[src/rtl/lsu_pkg.sv]
// Shared types and constants for the load/store unit.
package lsu_pkg;

  typedef enum logic [2:0] {
    IDLE,
    RD,
    CAP,
    WR,
    RESP
  } lsu_state_t;

  localparam logic        LANE_LO = 1'b0;
  localparam logic        LANE_HI = 1'b1;
  localparam int unsigned BYTE_W  = 8;

endpackage

[src/rtl/lsu_byte_lane.sv]
// Byte-lane helper: extracts a byte with sign/zero extension and merges a byte
// into a word. Little-endian lanes; only DATA_W = 16 (two lanes) is supported.
module lsu_byte_lane
  import lsu_pkg::*;
#(
  parameter int unsigned DATA_W = 16
) (
  input  logic [DATA_W-1:0] word,
  input  logic              lane,
  input  logic              sign_ext,
  input  logic [BYTE_W-1:0] byte_in,
  output logic [DATA_W-1:0] ext_data,
  output logic [DATA_W-1:0] merged_data
);

  logic [BYTE_W-1:0] sel_byte;

  // Select the addressed lane, extend it, and build the merged store word.
  always_comb begin
    sel_byte    = (lane == LANE_HI) ? word[2*BYTE_W-1:BYTE_W] : word[BYTE_W-1:0];
    ext_data    = {{(DATA_W-BYTE_W){sign_ext & sel_byte[BYTE_W-1]}}, sel_byte};
    merged_data = word;
    if (lane == LANE_HI) begin
      merged_data[2*BYTE_W-1:BYTE_W] = byte_in;
    end else begin
      merged_data[BYTE_W-1:0] = byte_in;
    end
  end

endmodule

[src/rtl/load_store_unit.sv]
// Load/store unit: one request at a time, word and byte accesses to DataMemory.
// Byte stores are read-modify-write. Memory and response outputs depend only on
// the state register and request latches.
module load_store_unit
  import lsu_pkg::*;
#(
  parameter int unsigned DATA_W = 16,
  parameter int unsigned ADDR_W = 8
) (
  input  logic              clk,
  input  logic              rst,
  input  logic              req_valid,
  output logic              req_ready,
  input  logic              req_write,
  input  logic              req_byte,
  input  logic              req_signed,
  input  logic [ADDR_W:0]   req_addr,
  input  logic [DATA_W-1:0] req_wdata,
  output logic              resp_valid,
  input  logic              resp_ready,
  output logic [DATA_W-1:0] resp_rdata,
  output logic              resp_err,
  output logic [ADDR_W-1:0] mem_address,
  output logic [DATA_W-1:0] mem_write_data,
  output logic              mem_read,
  output logic              mem_write,
  input  logic [DATA_W-1:0] mem_read_data
);

  lsu_state_t        state_q, state_d;
  logic [ADDR_W:0]   addr_q, addr_d;
  logic              write_q, write_d;
  logic              byte_q, byte_d;
  logic              signed_q, signed_d;
  logic [DATA_W-1:0] wdata_q, wdata_d;
  logic [DATA_W-1:0] rdata_q, rdata_d;
  logic              err_q, err_d;

  logic [DATA_W-1:0] ext_data;
  logic [DATA_W-1:0] merged_data;

  lsu_byte_lane #(
    .DATA_W(DATA_W)
  ) u_byte_lane (
    .word       (mem_read_data),
    .lane       (addr_q[0]),
    .sign_ext   (signed_q),
    .byte_in    (wdata_q[BYTE_W-1:0]),
    .ext_data   (ext_data),
    .merged_data(merged_data)
  );

  // Next-state and latch update logic.
  always_comb begin
    state_d  = state_q;
    addr_d   = addr_q;
    write_d  = write_q;
    byte_d   = byte_q;
    signed_d = signed_q;
    wdata_d  = wdata_q;
    rdata_d  = rdata_q;
    err_d    = err_q;
    case (state_q)
      IDLE: begin
        if (req_valid) begin
          addr_d   = req_addr;
          write_d  = req_write;
          byte_d   = req_byte;
          signed_d = req_signed;
          wdata_d  = req_wdata;
          rdata_d  = '0;
          err_d    = 1'b0;
          if (!req_byte && req_addr[0]) begin
            // Misaligned word access: report without touching memory.
            err_d   = 1'b1;
            state_d = RESP;
          end else if (req_write && !req_byte) begin
            state_d = WR;
          end else begin
            state_d = RD;
          end
        end
      end
      RD: state_d = CAP;
      CAP: begin
        if (write_q) begin
          wdata_d = merged_data;
          state_d = WR;
        end else begin
          rdata_d = byte_q ? ext_data : mem_read_data;
          state_d = RESP;
        end
      end
      WR: state_d = RESP;
      RESP: begin
        if (resp_ready) begin
          state_d = IDLE;
        end
      end
      default: state_d = IDLE;
    endcase
  end

  // State and latch registers with synchronous reset.
  always_ff @(posedge clk) begin
    if (rst) begin
      state_q  <= IDLE;
      addr_q   <= '0;
      write_q  <= 1'b0;
      byte_q   <= 1'b0;
      signed_q <= 1'b0;
      wdata_q  <= '0;
      rdata_q  <= '0;
      err_q    <= 1'b0;
    end else begin
      state_q  <= state_d;
      addr_q   <= addr_d;
      write_q  <= write_d;
      byte_q   <= byte_d;
      signed_q <= signed_d;
      wdata_q  <= wdata_d;
      rdata_q  <= rdata_d;
      err_q    <= err_d;
    end
  end

  // Outputs decoded from state and latches only.
  always_comb begin
    req_ready      = (state_q == IDLE);
    mem_read       = (state_q == RD);
    mem_write      = (state_q == WR);
    mem_address    = '0;
    mem_write_data = '0;
    resp_valid     = (state_q == RESP);
    resp_rdata     = '0;
    resp_err       = 1'b0;
    if (state_q == RD || state_q == WR) begin
      mem_address = addr_q[ADDR_W:1];
    end
    if (state_q == WR) begin
      mem_write_data = wdata_q;
    end
    if (state_q == RESP) begin
      resp_rdata = rdata_q;
      resp_err   = err_q;
    end
  end

endmodule
[config.mk]
export PLATFORM = asap7
export DESIGN_NAME = load_store_unit
export DESIGN_NICKNAME = d
export VERILOG_FILES = /design/src/rtl/lsu_pkg.sv /design/src/rtl/lsu_byte_lane.sv /design/src/rtl/load_store_unit.sv
export SDC_FILE = /design/constraint.sdc
export NUM_CORES = 1
export LEC_CHECK = 0
export BUFFER_PORTS_ARGS = -buffer_cell BUFx2_ASAP7_75t_R
export CORE_MARGIN = 1
export CORE_UTILIZATION = 45
export CORNER = TC
export CTS_BUF_LIST = BUFx8_ASAP7_75t_R
export CTS_CLUSTER_SIZE = 14
export DETAILED_ROUTE_END_ITERATION = 6
export PLACE_DENSITY = 0.71
export SETUP_SLACK_MARGIN = 15.0
export SLEW_MARGIN = 15
export SYNTH_ARGS = -nofsm -noshare
export SYNTH_HDL_FRONTEND = slang
export SYNTH_HIERARCHICAL = 1
export SYNTH_MINIMUM_KEEP_SIZE = 0
export SYNTH_SLANG_ARGS = --single-unit
[constraint.sdc]
# times in ps, capacitances in fF
create_clock -name clk -period 333 [get_ports clk]
set_clock_uncertainty 20 [all_clocks]
set_input_delay 33.3 -clock clk [delete_from_list [all_inputs] [get_ports clk]]
set_output_delay 33.3 -clock clk [all_outputs]
set_load 2 [all_outputs]
# Word-level counts from Yosys, hierarchy flattened

Index checks and enable logic that the tools add are counted.

Reduce and logical (&&, ||, !) cells: 11
Equal/unequal tests: 9
Bitwise logic cells: 1
Mux-type cells: 21

Operators by type and width:

| operator                                               | number |
|---|---|
| 2-to-1 mux 16 bit                                      | 7 |
| case mux 16 bit (2 select lines)                       | 2 |
| 2-to-1 mux 8 bit                                       | 4 |
| case mux 3 bit (5 select lines)                        | 1 |
| 2-to-1 mux 3 bit                                       | 4 |
| inequality test 2 bit (second input constant)          | 4 |
| == test 3 x 2 -> 1 bit (second input constant)         | 2 |
| AND reduction 3 bit                                    | 2 |
| AND reduction 2 bit                                    | 2 |
| AND reduction 4 bit                                    | 1 |
| == test 3 x 1 -> 1 bit (second input constant)         | 1 |
| == test 3 bit (second input constant)                  | 1 |
| logical NOT 3 bit                                      | 1 |
| logical AND 1 bit                                      | 2 |
| 2-to-1 mux 1 bit                                       | 2 |
| 2-to-1 mux 2 bit                                       | 1 |
| inequality test 2 x 1 -> 1 bit (second input constant) | 1 |
| nonzero test 2 bit                                     | 1 |
| AND 1 bit                                              | 1 |
| logical NOT 1 bit                                      | 1 |
| logical OR 1 bit                                       | 1 |

Word-level logic and storage cells: 51
Register bits: 48
Input bits: 48
Output and inout bits: 45

# Longest topological paths before layout

Gate-level depths: netlist of run 1.

Depth in word-level cells: 6
Gate-level depth with buffers: 8

# Hierarchy

Netlist of run 1, hierarchy kept.

By module, submodules not included:

| module          | area each (um^2) | seq. area each (um^2) | times used | cells an instance |
|---|---|---|---|---|
| load_store_unit | 40.955           | 13.997                | 1          | 336 |
| lsu_byte_lane   | 5.190            | 0.000                 | 1          | 61 |

# Least setup slack after synthesis of run 1

Ideal clock, no wire load.

Path kind: register -> output
Start: reg state_q[0]
End: out mem_write_data[10]
Stages on the path, launching flop included: 7
Slack: 67.0 ps
Data arrival time: 212.7 ps
Cells stage by stage: DFFHQNx1 -> INVx3 -> NAND2x2 -> OR2x2 -> BUFx6f -> BUFx6f -> NOR2x1

Word-level cells in the longest chain between the ends: 2

Ends and longest elaborated chain:

| item                     | RTL line               | source |
|---|---|---|
| start: declaration       | load_store_unit.sv:30  | `lsu_state_t state_q, state_d;` |
| start signal: assignment | load_store_unit.sv:116 | `state_q <= state_d;` |
| == test 3 x 2 -> 1 bit   | load_store_unit.sv:140 | `if (state_q == WR) begin` |
| 2-to-1 mux 16 bit        | load_store_unit.sv:140 |  |
| end: declaration         | load_store_unit.sv:24  | `output logic [DATA_W-1:0] mem_write_data,` |

Every way passes these cells.

# Worst setup path after layout of run 1

Start: reg state_q[2]
End: out resp_rdata[5]

Word-level cells in the longest chain between the ends: 2

Ends and longest elaborated chain:

| item              | RTL line               | source |
|---|---|---|
| == test 3 bit     | load_store_unit.sv:143 | `if (state_q == RESP) begin` |
| 2-to-1 mux 16 bit | load_store_unit.sv:143 |  |
| end: declaration  | load_store_unit.sv:21  | `output logic [DATA_W-1:0] resp_rdata,` |

Every way passes these cells.

==> results.md, run 1 <==
| Step | Parameter | Reported |
|---|---|---|
| status | Outcome | finished, final reports clean |
| worst hold path | Min-Delay Path Class | in2reg |
| die | Initial standard-cell utilization of the core | 45.7% |
| cells and area | Fill cells | 610 |
| clock network | Clk Latency, worst-skew pair | 50 ps |
| yosys | Cells after Synth | 397 |
| die | Area of the core | 101 um2 |
| yosys | Average instance area after synthesis | 0.116 um2 |
| worst setup path | CP startpoint kind | flip-flop |
| timing | Setup repair after global routing missed its margin | false |
| yosys | Share of the yosys chip area belonging to registers | 30.3% |
| yosys | Most area-hungry cell type in the Yosys netlist | DFFHQNx1_ASAP7_75t_R |
| clock network | Maximum level of the CTS H-tree | 2 |
| detailed routing | Detailed-routing iteration count for the pre-antenna-repair pass | 2 |
| worst hold path | Hold Crit Depth | 3 |
| cells and area | ANT cells | 0 |
| timing | Min Clock Period, post-route | 303 ps |
| global routing | Maximum number of pins on one net before global-route repair | 33 |
| timing | Achievable frequency | 3300 MHz |
| run | Max Cap Violations | 0 |
| detailed routing | Overall via count from detail_route | 3625 |
| worst setup path | R2r endpoint | rdata_q[0] |
| place | Routability-driven placement congestion ratio | 0.543 |
| timing | Worst hold slack | 9.00 ps |
| cells and area | Fraction of final layout cells sized beyond drive strength 1 | 48.7% |
| worst setup path | Critical path class | reg2out |
| worst setup path | Worst Reg-to-Reg Cells | 5 |
| worst setup path | Top fanout value on the critical path | 18 |
| worst setup path | CP max-delay cell | DFFHQNx2_ASAP7_75t_R |
| detailed routing | Detailed-route DRC error count | 0 |
| detailed routing | Via density | 6.51 |
| place | Minimum setup slack after placement | 29.9 ps |
| clock network | Library cell used as clock root buffer | BUFx8_ASAP7_75t_R |
| timing | Final Hold Viols | 0 |
| detailed routing | DRT iter0 DRCs | 68 |
| timing | Final setup slack of the worst path | 30.4 ps |
| die | Die Y-Extent | 12.1 um |
| die | Number of placement rows | 37 |
| clock network | Clock transition time at the flip-flop clock pins of the worst setup and hold paths | 18 ps |
| global routing | Total track usage | 7.96% |
| cells and area | Multi-input combinational cell area | 27.4 um2 |
| place | Count of port buffers added during placement | 92 |
| worst setup path | Worst Path Arrival | 249 ps |
| global routing | First-pass GRT wire length | 1540 um |
| yosys | Main area contributors after synthesis | DFFHQNx1_ASAP7_75t_R, AO21x1_ASAP7_75t_R, AND2x2_ASAP7_75t_R, OA211x2_ASAP7_75t_R, NOR2x1_ASAP7_75t_R |
| yosys | Register bit total from synthesis | 48 |
| yosys | Number of distinct library cells after synthesis | 24 |
| timing | Pin slew with the least headroom to its limit | 168 ps |
| timing | Slew headroom | 47.6% |
| worst setup path | Startpoint of the worst-slack reg-to-reg timing path | state_q[0] |
| cells and area | Most frequent standard cell in the layout excluding fill and tap cells | BUFx2_ASAP7_75t_R |
| worst hold path | Endpoint of the worst hold path | state_q[0] |
| global routing | Number of global-route vias before repair | 3360 |
| detailed routing | WL final | 977 um |
| timing | Share of the clock period used by the worst path | 90.9% |
| yosys | Yosys synthesis warning count | 33 |
| worst setup path | Ordered cell list for the critical path | OR3x1 > BUFx4f > NOR2x1 > BUFx2 |
| cells and area | Share of the core filled with cells | 54.1% |
| timing | Number of pins with negative max-slew slack in the final report | 0 |
| detailed routing | Wire length per cell | 1.75 um |
| detailed routing | Post-route antenna net violation count | 0 |
| worst setup path | Max stage delay on crit path | 80 ps |
| timing | Sum of negative setup slack | 0 ps |
| worst setup path | Nature of the critical path endpoint | output pin |
| cells and area | Sequential standard cell area | 14.0 um2 |
| worst setup path | Endpoint required time on the critical path | 280 ps |
| worst hold path | Startpoint of the tightest hold check path | req_byte |
| pwr | Power per Cell Area | 10000 mW/mm2 |
| yosys | Area share of the largest cell type after synthesis | 30.3% |
| pwr | Leak pwr | 49.4 nW |
| worst setup path | Minimum setup slack among reg-to-reg paths | 46 ps |
| global routing | Grt total ovfl | 0 |
| clock network | Number of buffers added by the clock tree synthesis step | 5 |
| timing | Final setup fails | 0 |
| die | Top Ports | 93 |
| die | Horizontal die dimension | 12.1 um |
| die | Die area | 147 um2 |
| pwr | Maximum resistive drop on vdd | 3210 uV |
| yosys | Post-Synthesis Cell Area | 46.1 um2 |
| place | HPWL after DPL | 731 um |
| cells and area | Number of nets in the finished design | 530 |
| cells and area | Area growth syn-to-layout | 18.2% |
| cells and area | Commonest non-fill, non-tap cells in the layout | BUFx2_ASAP7_75t_R, AO21x1_ASAP7_75t_R, DFFHQNx1_ASAP7_75t_R |
| yosys | Net count of the mapped netlist | 445 |
| clock network | Maximum clock path buffer count | 2 |
| clock network | CTS tree | built |
| clock network | Number of sinks handled by clock tree synthesis | 48 |
==> report_power, final <==
group,switching [mW],internal (mW)
logic,0.105,0.104
clock network,0.0584,0.0539
registers,0.0196,0.205
==> worst max-delay path, delay by kind of cell (launching register included) <==
kind | cells | cell delay (ps)
and+or+nand+nor | 2 | 55
DFF | 1 | 80
buffers and inverters | 2 | 58
==> cell type report <==
class                   count  area share (%)
repair buffers            116            16.2
clock inverters             3           0.321
multi-input cells         289            50.3
flip-flops and latches     48            25.7
inverters                  22            1.84
well taps                  74            3.96
clock buffers               5            1.60
==> layer usage <==
metal / track usage, % / routed length (um) / share of wire [%]
M2: 19.1 / 415 / 42
M3: 14.3 / 428 / 44
M4: 2.55 / 82 / 8.4
M5: 3.22 / 50 / 5.1
M6: 0 / 0 / 0
M7: 0 / 0 / 0
==> what timing repair did <==
item                                    in CTS  in global routing
setup buffers                                1                  4
gates cloned                                 0                  0
resized for setup                            5                  1
endpoints found under the hold margin        8                  0
hold buffers                                 8                  0
endpoints found under the setup margin      35                 30
==> cell usage after synthesis (all sizes together) <==
cell type	instances
DFFHQN	48
OR3	22
OR2	3
NOR2	43
AOI21	16
INV	22
NAND2	44
AND2	44
OA21	21
BUF	38
AND3	6
OA211	32
AO21	58
==> flip-flops by register name, indices dropped and copies added (netlist names) <==
name,count
byte_q,1
wdata_q,16
write_q,1
addr_q,9
rdata_q,16
err_q,1
state_q,3
signed_q,1
==> worst max path at each step <==
stage | from | end
after floorplan | state_q[0] | mem_write_data[10]
after CTS | state_q[0] | resp_rdata[4]
after detailed placement | state_q[2] | rdata_q[0]
after global placement | state_q[2] | rdata_q[0]
after global routing | state_q[0] | mem_write_data[10]
final | state_q[2] | resp_rdata[5]
==> per-stage QoR <==
step / cells / instance area [um2] / total power, mW
2_1_floorplan: 397 / 46.1 / 0.420
3_3_place_gp: 536 / 52.3 / 0.432
3_5_place_dp: 536 / 52.3 / 0.433
4_1_cts: 553 / 54.2 / 0.544
5_1_grt: 557 / 54.5 / 0.564
6_report: 557 / 54.5 / 0.546
==> logic make-up (layout without fill, tap and decap cells) <==
family	after synthesis	count (layout)	synth area share, %
AOI/OAI and AO/OA	127	127	27.8
DFF	48	48	30.3
buffers and inverters	60	146	10.3
and+or+nand+nor	162	162	31.6
No activity file was read; power rests on OpenSTA's default activity.
==> run 2: changes to the inputs <==
--- a/config.mk
+++ b/config.mk
@@ -5,6 +5,7 @@
 export SDC_FILE = /design/constraint.sdc
 export NUM_CORES = 1
 export LEC_CHECK = 0
+export ABC_AREA = 1
 export BUFFER_PORTS_ARGS = -buffer_cell BUFx2_ASAP7_75t_R
 export CORE_MARGIN = 1
 export CORE_UTILIZATION = 45
@@ -12,7 +13,7 @@
 export CTS_BUF_LIST = BUFx8_ASAP7_75t_R
 export CTS_CLUSTER_SIZE = 14
 export DETAILED_ROUTE_END_ITERATION = 6
-export PLACE_DENSITY = 0.71
+export PLACE_DENSITY = 0.7
 export SETUP_SLACK_MARGIN = 15.0
 export SLEW_MARGIN = 15
 export SYNTH_ARGS = -nofsm -noshare
==> run 2 against run 1 <==
- sequential power increased by 11%
- total power increased by 38%
- setup slack got worse by 5.3 ps
- register-to-register slack got worse by 8 ps
- final cell count up 17%
- combinational power grew 87%
- via count up 11%
- count of clock-buffer cells in the layout unchanged
- non-clock buffer count is 9 higher
- critical path type unchanged
==> results.md, run 2 <==
| Step | Parameter | Reported | Change |
|---|---|---|---|
| cells and area | Most frequent standard cell in the layout excluding fill and tap cells | BUFx2_ASAP7_75t_R |  |
| clock network | Clk Latency, worst-skew pair | 50 ps | about the same |
| worst setup path | Max stage delay on crit path | 57 ps | -24 ps |
| worst setup path | CP max-delay cell | DFFHQNx1_ASAP7_75t_R |  |
| run | Max Cap Violations | 0 | unchanged |
| detailed routing | WL final | 1060 um | +8.5% |
| pwr | Post-layout total power | 0.752 mW | +38% |
| worst setup path | Worst path most repeated cell | BUFx4f_ASAP7_75t_R |  |
| die | Die area | 169 um2 | +15% |
| clock network | Clock transition time at the flip-flop clock pins of the worst setup and hold paths | 19 ps | about the same |
| yosys | Main area contributors after synthesis | DFFHQNx1_ASAP7_75t_R, OAI21x1_ASAP7_75t_R, AOI21x1_ASAP7_75t_R, NOR2x1_ASAP7_75t_R, INVx1_ASAP7_75t_R |  |
| pwr | Leak pwr | 53.5 nW | +8.4% |
| pwr | Maximum resistive drop on vdd | 4800 uV | +50% |
| die | Die Y-Extent | 13.0 um | +7.3% |
| yosys | Yosys synthesis warning count | 33 | unchanged |
| place | Routability-driven placement congestion ratio | 0.548 | +0.79% |
| yosys | Average instance area after synthesis | 0.115 um2 | -1.3% |
| detailed routing | Detailed-routing iteration count for the pre-antenna-repair pass | 4 | +2 |
| worst setup path | Largest delay contributor family on the critical path | buffers and inverters |  |
| clock network | Library cell used as clock root buffer | BUFx8_ASAP7_75t_R |  |
| place | Minimum setup slack after placement | 41.2 ps | +11.3 ps |
| cells and area | Registers with the most flip-flops | rdata_q: 16 flops, wdata_q: 16 flops, addr_q: 9 flops |  |
| global routing | Grt total ovfl | 0 | unchanged |
| yosys | Cells after Synth | 476 | +20% |
| cells and area | Area growth syn-to-layout | 16.7% |  |
| cells and area | Number of nets in the finished design | 616 | +16% |
| detailed routing | Overall via count from detail_route | 4026 | +11% |
| cells and area | Share of the core filled with cells | 53.8% | -0.21 points |
| detailed routing | Post-route antenna net violation count | 0 | unchanged |
| timing | Number of pins with negative max-slew slack in the final report | 0 | unchanged |
| clock network | Number of buffers added by the clock tree synthesis step | 5 | unchanged |
| die | Top Ports | 93 | unchanged |
| timing | Share of the clock period used by the worst path | 92.5% | +1.6 points |
| cells and area | Filler-free cell count of the finished design | 649 | +17% |
| worst hold path | Min-Delay Path Class | in2reg |  |
| place | HPWL after DPL | 835 um | +14% |
| timing | Achievable frequency | 3250 MHz | -1.7% |
| timing | Min Clock Period, post-route | 308 ps | +5.30 ps |
| worst setup path | Endpoint required time on the critical path | 280 ps | about the same |
| yosys | Number of distinct library cells after synthesis | 24 | unchanged |
| yosys | Predominant post-synthesis flop cell | DFFHQNx1_ASAP7_75t_R |  |
| clock network | Maximum clock path buffer count | 2 | unchanged |
| detailed routing | Via density | 6.20 | -4.7% |
| worst setup path | CP startpoint kind | flip-flop |  |
| die | Initial standard-cell utilization of the core | 46.1% | +0.38 points |
| global routing | First-pass GRT wire length | 1740 um | +13% |
| cells and area | ANT cells | 0 | unchanged |
| worst setup path | Nature of the critical path endpoint | output pin |  |
| clock network | Number of sinks handled by clock tree synthesis | 48 | unchanged |
| yosys | Post-Synthesis Cell Area | 54.6 um2 | +18% |
| pwr | Power per Cell Area | 11800 mW/mm2 | +18% |
| cells and area | Fill cells | 636 | +4.3% |
| worst setup path | Ordered cell list for the critical path | BUFx4f > OR3x1 > BUFx4f > NOR2x1 > BUFx2 |  |
| timing | Slew headroom | 61.7% | +14 points |
| status | Outcome | finished, final reports clean |  |
| timing | Sum of negative setup slack | 0 ps | unchanged |
| yosys | Register bit total from synthesis | 48 | unchanged |
| worst setup path | Critical path buffers and inverters | 3 | +1 |
| detailed routing | Wire length per cell | 1.63 um | -6.9% |
| yosys | Net count of the mapped netlist | 524 | +18% |
| worst setup path | Worst Path Arrival | 255 ps | +5 ps |
| die | Horizontal die dimension | 13.0 um | +7.3% |
| cells and area | Commonest non-fill, non-tap cells in the layout | BUFx2_ASAP7_75t_R, INVx1_ASAP7_75t_R, OAI21x1_ASAP7_75t_R |  |
| yosys | Cell with the most instances after synthesis | INVx1_ASAP7_75t_R |  |
| yosys | Share of async-settable or async-resettable flops after synthesis | 0% | unchanged |
| clock network | Maximum level of the CTS H-tree | 2 | unchanged |
| worst setup path | Minimum setup slack among reg-to-reg paths | 38 ps | -8 ps |
| global routing | Maximum number of pins on one net before global-route repair | 56 | +70% |
| cells and area | Fraction of final layout cells sized beyond drive strength 1 | 31.8% | -17 points |
| timing | Setup repair after global routing missed its margin | false |  |
| die | Number of placement rows | 40 | +8.1% |
| place | Count of port buffers added during placement | 92 | unchanged |
| worst setup path | Top fanout value on the critical path | 18 | unchanged |
| clock network | CTS tree | built |  |
| yosys | Share of the yosys chip area belonging to registers | 25.6% | -4.7 points |
| yosys | Area share of the largest cell type after synthesis | 25.6% | -4.7 points |
| timing | Final Hold Viols | 0 | unchanged |
| yosys | Commonest cells in the netlist | INVx1_ASAP7_75t_R, OAI21x1_ASAP7_75t_R, DFFHQNx1_ASAP7_75t_R, NOR2x1_ASAP7_75t_R, AOI21x1_ASAP7_75t_R |  |
| die | Area of the core | 118 um2 | +17% |
| timing | Final setup slack of the worst path | 25.1 ps | -5.30 ps |
| global routing | Number of global-route vias before repair | 3828 | +14% |
| detailed routing | Detailed-route DRC error count | 0 | unchanged |
| place | Dpl cells | 622 | +16% |
| timing | Final setup fails | 0 | unchanged |
| global routing | Total track usage | 7.90% | -0.055 points |
| detailed routing | DRT iter0 DRCs | 80 | +18% |
| yosys | Most area-hungry cell type in the Yosys netlist | DFFHQNx1_ASAP7_75t_R |  |
| timing | Pin slew with the least headroom to its limit | 123 ps | -45.0 ps |
| worst setup path | Critical path class | reg2out |  |
[run 2: cell count changes in the layout (fill, tap and decap cells not counted), sizes merged, moves of 18 or more]
cell and change:
AOI21 +24, OAI21 +74, AO21 -38, OA211 -31, NAND3 +18, AND2 -18
OA21 -21, INV +58, OR3 -21, AND3 +20
[run 2: routing by layer]
layer	GRT usage, %	vias to the layer above	routed length (um)
M1	-	1678	-
M7	0	-	0
M4	2.06	83	71
M3	14.5	198	472
M5	4.60	2	96
M6	0	0	0
M2	17.8	2065	419
[run 2: metrics by stage]
step / cell area (um2) / hold slack (ps)
after floorplan: 54.6 / 20.3
after global placement: 61.1 / 32.8
after detailed placement: 61.1 / 33.1
after CTS: 63.5 / 0.160
after global routing: 63.7 / 0.279
final: 63.7 / 0.694
[run 2: layout make-up]
| class | instances | area, um2 | share of cell area, % |
|---|---|---|---|
| multi-input combinational | 308 | 32.9 | 51.6 |
| clock buffer | 5 | 0.875 | 1.37 |
| inverter | 80 | 3.62 | 5.67 |
| sequential | 48 | 14.0 | 22.0 |
| clock inverter | 3 | 0.175 | 0.274 |
| tap | 80 | 2.33 | 3.66 |
| timing repair buffer | 125 | 9.86 | 15.5 |
[run 2: kinds of logic after synthesis]
logic type / count (synthesis) / synth area share, %
compound gates: 136 / 28.1
buf+inv: 120 / 14.2
flops: 48 / 25.6
simple gates: 172 / 32.1
[run 2: tightest hold or removal path: stages]
cell	delay, ps
BUFx2_ASAP7_75t_R	16
OAI21x1_ASAP7_75t_R	7
OAI21x1_ASAP7_75t_R	7
OAI21x1_ASAP7_75t_R	13
NOR2x2_ASAP7_75t_R	9
[run 2: path summary, 6_finish.rpt]
path / from / end / cells after the start
setup / recovery: state_q[2] / resp_rdata[8] / 5
hold / removal: req_wdata[13] / wdata_q[13] / 5
setup reg to reg: state_q[0] / wdata_q[6] / 6
hold reg to reg: addr_q[2] / addr_q[2] / 1
[run 2: repair_timing]
| action | 4_1_cts | 5_1_grt |
|---|---|---|
| setup endpoints to repair | 34 | 19 |
| setup buffers | 2 | 3 |
| hold endpoints to repair | 14 | 0 |
| cloned | 0 | 0 |
| hold buffers | 14 | 0 |
| resized for setup | 6 | 0 |
[run 2: where the power goes]
| part | switching (mW) | total, mW | internal [mW] |
|---|---|---|---|
| Clock | 0.0587 | 0.113 | 0.0539 |
| Combinational | 0.248 | 0.390 | 0.141 |
| Sequential | 0.0232 | 0.250 | 0.227 |
| Total | 0.330 | 0.752 | 0.422 |
==> run 3: changes to the inputs <==
--- a/config.mk
+++ b/config.mk
@@ -13,6 +13,8 @@
 export CTS_BUF_LIST = BUFx8_ASAP7_75t_R
 export CTS_CLUSTER_SIZE = 14
 export DETAILED_ROUTE_END_ITERATION = 6
+export GPL_TIMING_DRIVEN = 0
+export MAX_ROUTING_LAYER = M5
 export PLACE_DENSITY = 0.7
 export SETUP_SLACK_MARGIN = 15.0
 export SLEW_MARGIN = 15
==> run 3 against run 2 <==
- via count grew 0.60%
- sequential cell count stayed put
- critical path depth is 1 higher
- sequential share of layout area shrank 0.85 points
==> results.md, run 3 (synthesized netlist as in run 2, its figures left out) <==
| Step | Parameter | Reported | Change |
|---|---|---|---|
| cells and area | Number of nets in the finished design | 639 | +3.7% |
| die | Area of the core | 118 um2 | unchanged |
| timing | Min Clock Period, post-route | 310 ps | +1.79 ps |
| cells and area | ANT cells | 0 | unchanged |
| status | Outcome | finished, final reports clean |  |
| detailed routing | Wire length per cell | 1.67 um | +2.0% |
| timing | Slew headroom | 70.9% | +9.2 points |
| timing | Final setup fails | 0 | unchanged |
| place | Count of port buffers added during placement | 91 | -1.1% |
| timing | Achievable frequency | 3230 MHz | -0.58% |
| global routing | Grt total ovfl | 0 | unchanged |
| detailed routing | DRT iter0 DRCs | 47 | -41% |
| cells and area | Area growth syn-to-layout | 21.2% |  |
| die | Die area | 169 um2 | unchanged |
| detailed routing | Detailed-route DRC error count | 0 | unchanged |
| worst setup path | CP startpoint kind | flip-flop |  |
| global routing | Maximum number of pins on one net before global-route repair | 15 | -73% |
| cells and area | Commonest non-fill, non-tap cells in the layout | BUFx2_ASAP7_75t_R, INVx1_ASAP7_75t_R, OAI21x1_ASAP7_75t_R |  |
| timing | Final setup slack of the worst path | 23.3 ps | -1.79 ps |
| cells and area | Share of the core filled with cells | 55.9% | +2.0 points |
| clock network | Number of sinks handled by clock tree synthesis | 48 | unchanged |
| cells and area | Fill cells | 680 | +6.9% |
| timing | Sum of negative setup slack | 0 ps | unchanged |
| pwr | Maximum resistive drop on vdd | 5000 uV | +4.2% |
| die | Initial standard-cell utilization of the core | 46.1% | unchanged |
| timing | Pin slew with the least headroom to its limit | 93.2 ps | -29.3 ps |
| global routing | First-pass GRT wire length | 1800 um | +3.2% |
| pwr | Leak pwr | 57.6 nW | +7.7% |
| detailed routing | WL final | 1120 um | +5.6% |
| die | Horizontal die dimension | 13.0 um | unchanged |
| place | HPWL after DPL | 917 um | +9.9% |
| detailed routing | Detailed-routing iteration count for the pre-antenna-repair pass | 4 | unchanged |
| detailed routing | Via density | 6.03 | -2.8% |
| detailed routing | Overall via count from detail_route | 4050 | +0.60% |
| worst setup path | Top fanout value on the critical path | 10 | -8 |
| die | Number of placement rows | 40 | unchanged |
| clock network | Library cell used as clock root buffer | BUFx8_ASAP7_75t_R |  |
| clock network | Clk Latency, worst-skew pair | 50 ps | about the same |
| worst hold path | Min-Delay Path Class | in2reg |  |
| detailed routing | Post-route antenna net violation count | 0 | unchanged |
| detailed routing | M4 wire length | 72 um | +1.4% |
| timing | Worst hold slack | 0.941 ps | +0.247 ps |
| detailed routing | M3 WL post-DR | 526 um | +11% |
| die | Top Ports | 93 | unchanged |
| pwr | Power per Cell Area | 11900 mW/mm2 | +1.2% |
| clock network | Maximum clock path buffer count | 2 | unchanged |
| cells and area | Fraction of final layout cells sized beyond drive strength 1 | 33.8% | +2.0 points |
| cells and area | Most frequent standard cell in the layout excluding fill and tap cells | BUFx2_ASAP7_75t_R |  |
| cells and area | Registers with the most flip-flops | rdata_q: 16 flops, wdata_q: 16 flops, addr_q: 9 flops |  |
| clock network | Maximum level of the CTS H-tree | 2 | unchanged |
| timing | Setup repair after global routing missed its margin | true |  |
| timing | Share of the clock period used by the worst path | 93.0% | +0.54 points |
| worst setup path | Endpoint required time on the critical path | 280 ps | about the same |
| detailed routing | Wire length on M2 | 442 um | +5.5% |
| worst setup path | Worst Path Arrival | 256 ps | +2 ps |
| place | Routability-driven placement congestion ratio | 0.577 | +5.4% |
| place | Minimum setup slack after placement | 27.9 ps | -13.3 ps |
| clock network | CTS tree | built |  |
| clock network | Number of buffers added by the clock tree synthesis step | 5 | unchanged |
| timing | Final Hold Viols | 0 | unchanged |
| run | Max Cap Violations | 0 | unchanged |
| worst setup path | Critical path class | reg2out |  |
| die | Die Y-Extent | 13.0 um | unchanged |
| worst setup path | Nature of the critical path endpoint | output pin |  |
| timing | Number of pins with negative max-slew slack in the final report | 0 | unchanged |
| global routing | Total track usage | 10.6% | +2.7 points |
| clock network | Clock transition time at the flip-flop clock pins of the worst setup and hold paths | 19 ps | about the same |
| global routing | Number of global-route vias before repair | 4000 | +4.5% |
-- run 3: cell types whose count changed in the layout (fill, tap and decap cells not counted), sizes merged --
cell,change
BUF,+23
-- run 3: where the power goes --
part	internal, mW	switching [mW]
clock network	0.0545	0.0600
logic	0.167	0.261
registers	0.226	0.0215
-- run 3: final cells by class --
type | instances | area [um2] | area share, %
Multi-Input combinational cell | 308 | 32.9 | 49.7
Sequential cell | 48 | 14.0 | 21.2
Timing Repair Buffer | 108 | 8.00 | 12.1
Buffer | 40 | 4.27 | 6.46
Inverter | 80 | 3.63 | 5.49
Tap cell | 80 | 2.33 | 3.53
Clock buffer | 5 | 0.875 | 1.32
Clock inverter | 3 | 0.190 | 0.286
-- run 3: repair_timing --
item,4_1_cts,5_1_grt
hold buffers,12,0
setup buffers,3,1
endpoints found under the hold margin,13,0
gates cloned,0,1
pin swaps,0,0
setup endpoints to repair,18,18
resized for setup,7,5
-- run 3: worst max-delay path, cell delays in order (launching register included) --
cell                  delay, ps
DFFHQNx1_ASAP7_75t_R         66
INVx3_ASAP7_75t_R            14
OR3x1_ASAP7_75t_R            31
BUFx3_ASAP7_75t_R            30
BUFx6f_ASAP7_75t_R           29
NOR2x1_ASAP7_75t_R           10
BUFx2_ASAP7_75t_R            22
-- run 3: metal layers --
layer	track usage [%]	share of wire [%]	up-vias
M1	-	-	1724
M2	18.5	39	2063
M3	15.7	47	181
M4	1.94	6.4	82
M5	3.73	7.0	0
M6	-	0	0
M7	-	0	-
-- run 3: stage by stage --
stage | total power [mW] | instances | instance area [um2]
after floorplan | 0.613 | 476 | 54.6
after global placement | 0.668 | 647 | 63.6
after detailed placement | 0.672 | 647 | 63.6
after CTS | 0.790 | 670 | 65.9
after global routing | 0.819 | 672 | 66.2
final | 0.790 | 672 | 66.2
-- run 3: worst paths after layout --
kind	end	slack (ps)	depth (start not counted)	start
hold / removal	wdata_q[4]	0.9	5	req_wdata[4]
setup / recovery	resp_rdata[12]	23	6	state_q[1]
hold reg to reg	addr_q[0]	33	1	addr_q[0]
setup reg to reg	wdata_q[8]	48	7	state_q[1]
